$ cat src/rtl/srwpl_seq_ctrl.sv
// Sequencer for an N-bit shift register with parallel load: accepts one word per
// handshake, loads it, shifts it out over N cycles and presents the serial stream.
module srwpl_seq_ctrl #(
  parameter int N     = 8,
  parameter int CNT_W = 4
) (
  input  logic             clk,
  input  logic             rst,
  input  logic             in_valid,
  output logic             in_ready,
  input  logic [N-1:0]     in_data,
  input  logic             in_dir,
  input  logic             in_fill,
  output logic [1:0]       sr_sel,
  output logic [N-1:0]     sr_data,
  output logic             sr_i_right,
  output logic             sr_i_left,
  input  logic [N-1:0]     sr_q,
  output logic             ser_bit,
  output logic             ser_valid,
  output logic             busy,
  output logic             done,
  output logic [1:0]       state_dbg
);

  // Handshake: a word transfers on any rising edge where in_valid and in_ready are
  // both high; in_ready depends only on registered state, never on in_valid.

  localparam logic [1:0] IDLE  = 2'd0;
  localparam logic [1:0] LOAD  = 2'd1;
  localparam logic [1:0] SHIFT = 2'd2;
  localparam logic [1:0] DONE  = 2'd3;

  localparam logic [1:0] SEL_HOLD  = 2'b00;
  localparam logic [1:0] SEL_RIGHT = 2'b01;
  localparam logic [1:0] SEL_LEFT  = 2'b10;
  localparam logic [1:0] SEL_LOAD  = 2'b11;

  localparam logic [CNT_W-1:0] LAST = CNT_W'(N - 1);

  logic [1:0]       state;
  logic [CNT_W-1:0] cnt;
  logic [N-1:0]     data_q;
  logic             dir_q;
  logic             fill_q;

  always_ff @(posedge clk) begin
    if (rst) begin
      state  <= IDLE;
      cnt    <= '0;
      data_q <= '0;
      dir_q  <= 1'b0;
      fill_q <= 1'b0;
    end else begin
      case (state)
        IDLE: begin
          if (in_valid) begin
            data_q <= in_data;
            dir_q  <= in_dir;
            fill_q <= in_fill;
            state  <= LOAD;
          end
        end
        LOAD: begin
          cnt   <= '0;
          state <= SHIFT;
        end
        SHIFT: begin
          cnt <= cnt + 1'b1;
          if (cnt == LAST) state <= DONE;
        end
        default: state <= IDLE;
      endcase
    end
  end

  // Outputs are forced inactive while rst is high, independent of the state register.
  always_comb begin
    in_ready   = 1'b0;
    sr_sel     = SEL_HOLD;
    sr_data    = '0;
    sr_i_right = 1'b0;
    sr_i_left  = 1'b0;
    ser_valid  = 1'b0;
    busy       = 1'b0;
    done       = 1'b0;
    if (!rst) begin
      case (state)
        IDLE: in_ready = 1'b1;
        LOAD: begin
          sr_sel     = SEL_LOAD;
          sr_data    = data_q;
          sr_i_right = fill_q;
          sr_i_left  = fill_q;
          busy       = 1'b1;
        end
        SHIFT: begin
          sr_sel     = dir_q ? SEL_LEFT : SEL_RIGHT;
          sr_i_right = fill_q;
          sr_i_left  = fill_q;
          ser_valid  = 1'b1;
          busy       = 1'b1;
        end
        default: begin
          done = 1'b1;
          busy = 1'b1;
        end
      endcase
    end
  end

  assign ser_bit   = dir_q ? sr_q[N-1] : sr_q[0];
  assign state_dbg = state;

endmodule

$ cat config.mk
export PLATFORM = ihp-sg13g2
export DESIGN_NAME = srwpl_seq_ctrl
export DESIGN_NICKNAME = d
export VERILOG_FILES = /design/src/rtl/srwpl_seq_ctrl.sv
export SDC_FILE = /design/constraint.sdc
export NUM_CORES = 1
export LEC_CHECK = 0
export ABC_AREA = 1
export BUFFER_PORTS_ARGS = -buffer_cell sg13g2_buf_2
export CAP_MARGIN = 20
export CORE_AREA = 18 18 91 94
export CTS_CLUSTER_DIAMETER = 200
export DETAILED_ROUTE_END_ITERATION = 8
export DIE_AREA = 0 0 109 112
export PLACE_DENSITY = 0.62
export SYNTH_ARGS = -nofsm -noshare
export SYNTH_HDL_FRONTEND = slang
export SYNTH_SLANG_ARGS = --single-unit
$ cat constraint.sdc
create_clock -name clk -period 2.1 [get_ports clk]
set_input_delay 0.42 -clock clk [delete_from_list [all_inputs] [get_ports clk]]
set_output_delay 0.42 -clock clk [all_outputs]
set_load 0.02 [all_outputs]
==> metrics.md <==
| Metric | Value |
|---|---|
| Depth of the worst hold-timing path | 2 |
| Syn. warnings | 1 |
| Maximum fanout along the worst path | 8 |
| Number of cells in the design after placement | 178 |
| Maximum clock rate | 0.648 GHz |
| Mean routed wirelength per cell | 18.5 um |
| Number of search-and-repair iterations in the first detailed-routing pass | 4 |
| Die height | 112 um |
| Std-Cell Core Area | 5210 um2 |
| Mean area per synthesized cell | 14.3 um2 |
| Post-synth top area cell | dfrbpq_1 |
| Number of buffers added for setup after CTS | 0 |
| Class of the most critical hold timing path | flop to flop |
| Worst reg-to-reg setup slack | 0.98 ns |
| Number of distinct library cells after synthesis | 19 |
| Power density relative to cell area | 341 nW/um2 |
| First-pass GRT wire length | 5.32 mm |
| Number of hold buffers added after cts | 0 |
| Result of the run | complete, no violations |
| Beginning of the worst register-to-register path | state_dbg[1] |
| Share of synthesized area occupied by flip-flops and latches | 41.9% |
| Layout overhead on the synthesized area | 21.4% |
| Top Ports | 40 |
| Remaining routing DRC violations | 0 |
| Setup TNS | 0 ns |
| Hold Slack | 0.316 ns |
| Die ar. | 12200 um2 |
| Worst voltage drop across the vdd grid | 3.43 mV |
| Total Routed Length | 3.38 mm |
| Period utilisation layout | 73.4% |
| Buffer depth of the longest clock path | 2 |
| Worst-case hold path end point | cnt[2] |
| CTS Root Cell | buf_4 |
| Most common library cell in the layout ignoring fill and taps | buf_2 |
| Count of inserted antenna diode cells | 0 |
| Worst setup EP type | output pin |
| Max-fanout violation count | 0 |
| Measured slew at the worst slew-check pin | 0.276 ns |
| Overflow after GRT | 0 |
| Depth of the worst register-to-register path | 6 |
| Clock skew after layout | 0.00175 ns |
| Starting density of the core | 36.0% |
| Drt via density | 4.57 |
| Arrival time reported for the critical path endpoint | 1.12 ns |
| Clock buffers created by TritonCTS | 5 |
| Share of post-route cells with drive strength above 1 | 38.3% |
| Post-Synthesis Cell Area | 1870 um2 |
| Share of the synthesized area in the top cell type | 41.9% |
| Min Clock Period, post-route | 1.54 ns |
| Number of nets still failing antenna checks after routing | 0 |
| Number of nets in the finished design | 206 |
| Worst setup path category | flop to output pin |
| Initial antenna violation count | 0 |
| Count of non-filler cells in the finished layout | 183 |
| Number of cells produced by synthesis | 131 |
| Row count | 19 |
| Final hold viol count | 0 |
| Violation count after the first detailed-routing iteration | 42 |
| Well-Tap Cells | 0 |
| Total of cells resized after clock tree synthesis | 0 |
| Worst min-delay path startpoint | cnt[2] |
| Reg-to-Reg End | data_q[5] |
| CP startpoint kind | flop |
| Sum of net half-perimeters after detailed placement | 2.76 mm |
| Maximum number of pins on one net before global-route repair | 9 |
| Clock Sink Count | 16 |
| Setup violators final | 0 |
| Fill count | 352 |
| Fin. max-slew vios | 0 |
| Largest cells by area after synthesis | dfrbpq_1, nand2b_2, nand2_2 |
| Unrepaired setup endpoints after global routing | false |
| Number of global-route vias before repair | 855 |
| Final Wtd Congestion | 0.515 |
| Max-Cap Viols | 0 |
| Post-CTS clock slew at the launch and capture registers of the worst setup and hold paths | 0.03 ns |
| Number of buffers added on ports | 33 |
| Vias after detailed routing | 837 |
| Static Leak | 188 nW |
| GRT Util Overall | 4.06% |
| Clk Latency, worst-skew pair | 0.18 ns |
| H-Tree Level Count | 2 |
| Data required, critical path | 1.68 ns |
| Chip Width | 109 um |
| Relative slew margins | 89.0% |
| Number of register bits inferred by synthesis | 16 |
| Commonest cells after routing, fill and taps aside | buf_2, inv_1, dfrbpq_1, tiehi |
| Clock tree from TritonCTS | done |
-- layer usage --
layer | wire (um) | up-vias | track usage, %
Metal3 | 1600 | 2 | 6.90
Metal5 | 0 | - | 0
Metal1 | - | 493 | -
Metal4 | 3 | 0 | 0
Metal2 | 1780 | 342 | 9.74
-- critical path, stage by stage (launching register included) --
cell and delay, ns:
dfrbpq_1 0.21, buf_1 0.14, inv_1 0.07, nand2_2 0.08, buf_1 0.17, nor3_1 0.13, buf_2 0.14
-- how the worst max path moves through the flow --
stage / startpoint / end
floorplan: rst / sr_i_right
global placement: rst / sr_i_left
detailed placement: rst / sr_i_right
CTS: state_dbg[1] / sr_data[0]
global route: state_dbg[1] / sr_data[2]
finish: state_dbg[1] / sr_data[0]
-- cells by family after synthesis --
kind of cell / Yosys count / synth area share (%)
flops: 16 / 41.9
compound gates: 6 / 2.91
other cells: 1 / 0.388
simple gates: 79 / 40.7
buf+inv: 27 / 12.4
xor+xnor: 1 / 0.775
mux: 1 / 0.969
-- synthesized netlist by cell type --
cell type	count
buf_8	4
nand2_1	15
buf_4	1
a21oi_1	5
dfrbpq_1	16
inv_1	20
nand2_2	11
nand2b_2	10
nor3_1	11
tiehi	1
nor2_2	10
nor2b_1	4
mux2_1	1
xnor2_1	1
buf_1	2
nor3_2	1
nor2_1	15
o21ai_1	1
nand3_1	2
-- registers in the layout (all words and copies together) (netlist names) --
name / count
state_dbg: 2
cnt: 4
data_q: 8
fill_q: 1
dir_q: 1
-- per-stage QoR --
step | utilization [%] | total power [mW] | worst slack (ns) | cell area (um2)
2_1_floorplan | - | 0.597 | 0.740 | 1980
3_3_place_gp | 42.3 | 0.622 | 0.592 | 2200
3_5_place_dp | 42.3 | 0.627 | 0.570 | 2200
4_1_cts | 43.7 | 0.785 | 0.533 | 2270
5_1_grt | 43.7 | 0.815 | 0.435 | 2270
6_report | 43.7 | 0.776 | 0.558 | 2270
-- power by group --
group | total (mW) | switching [mW] | internal, mW
registers | 0.466 | 0.0143 | 0.452
clock network | 0.155 | 0.0680 | 0.0871
logic | 0.155 | 0.0928 | 0.0617
total | 0.776 | 0.175 | 0.601
-- final cells by class --
type / count / area [um2] / share of cell area, %
Clock buffer: 5 / 72.6 / 3.19
Inverter: 20 / 109 / 4.79
Multi-Input combinational cell: 87 / 849 / 37.4
Sequential cell: 16 / 784 / 34.5
Tie cell: 16 / 116 / 5.11
Timing Repair Buffer: 39 / 343 / 15.1
Power figures use the tool's default switching activity.
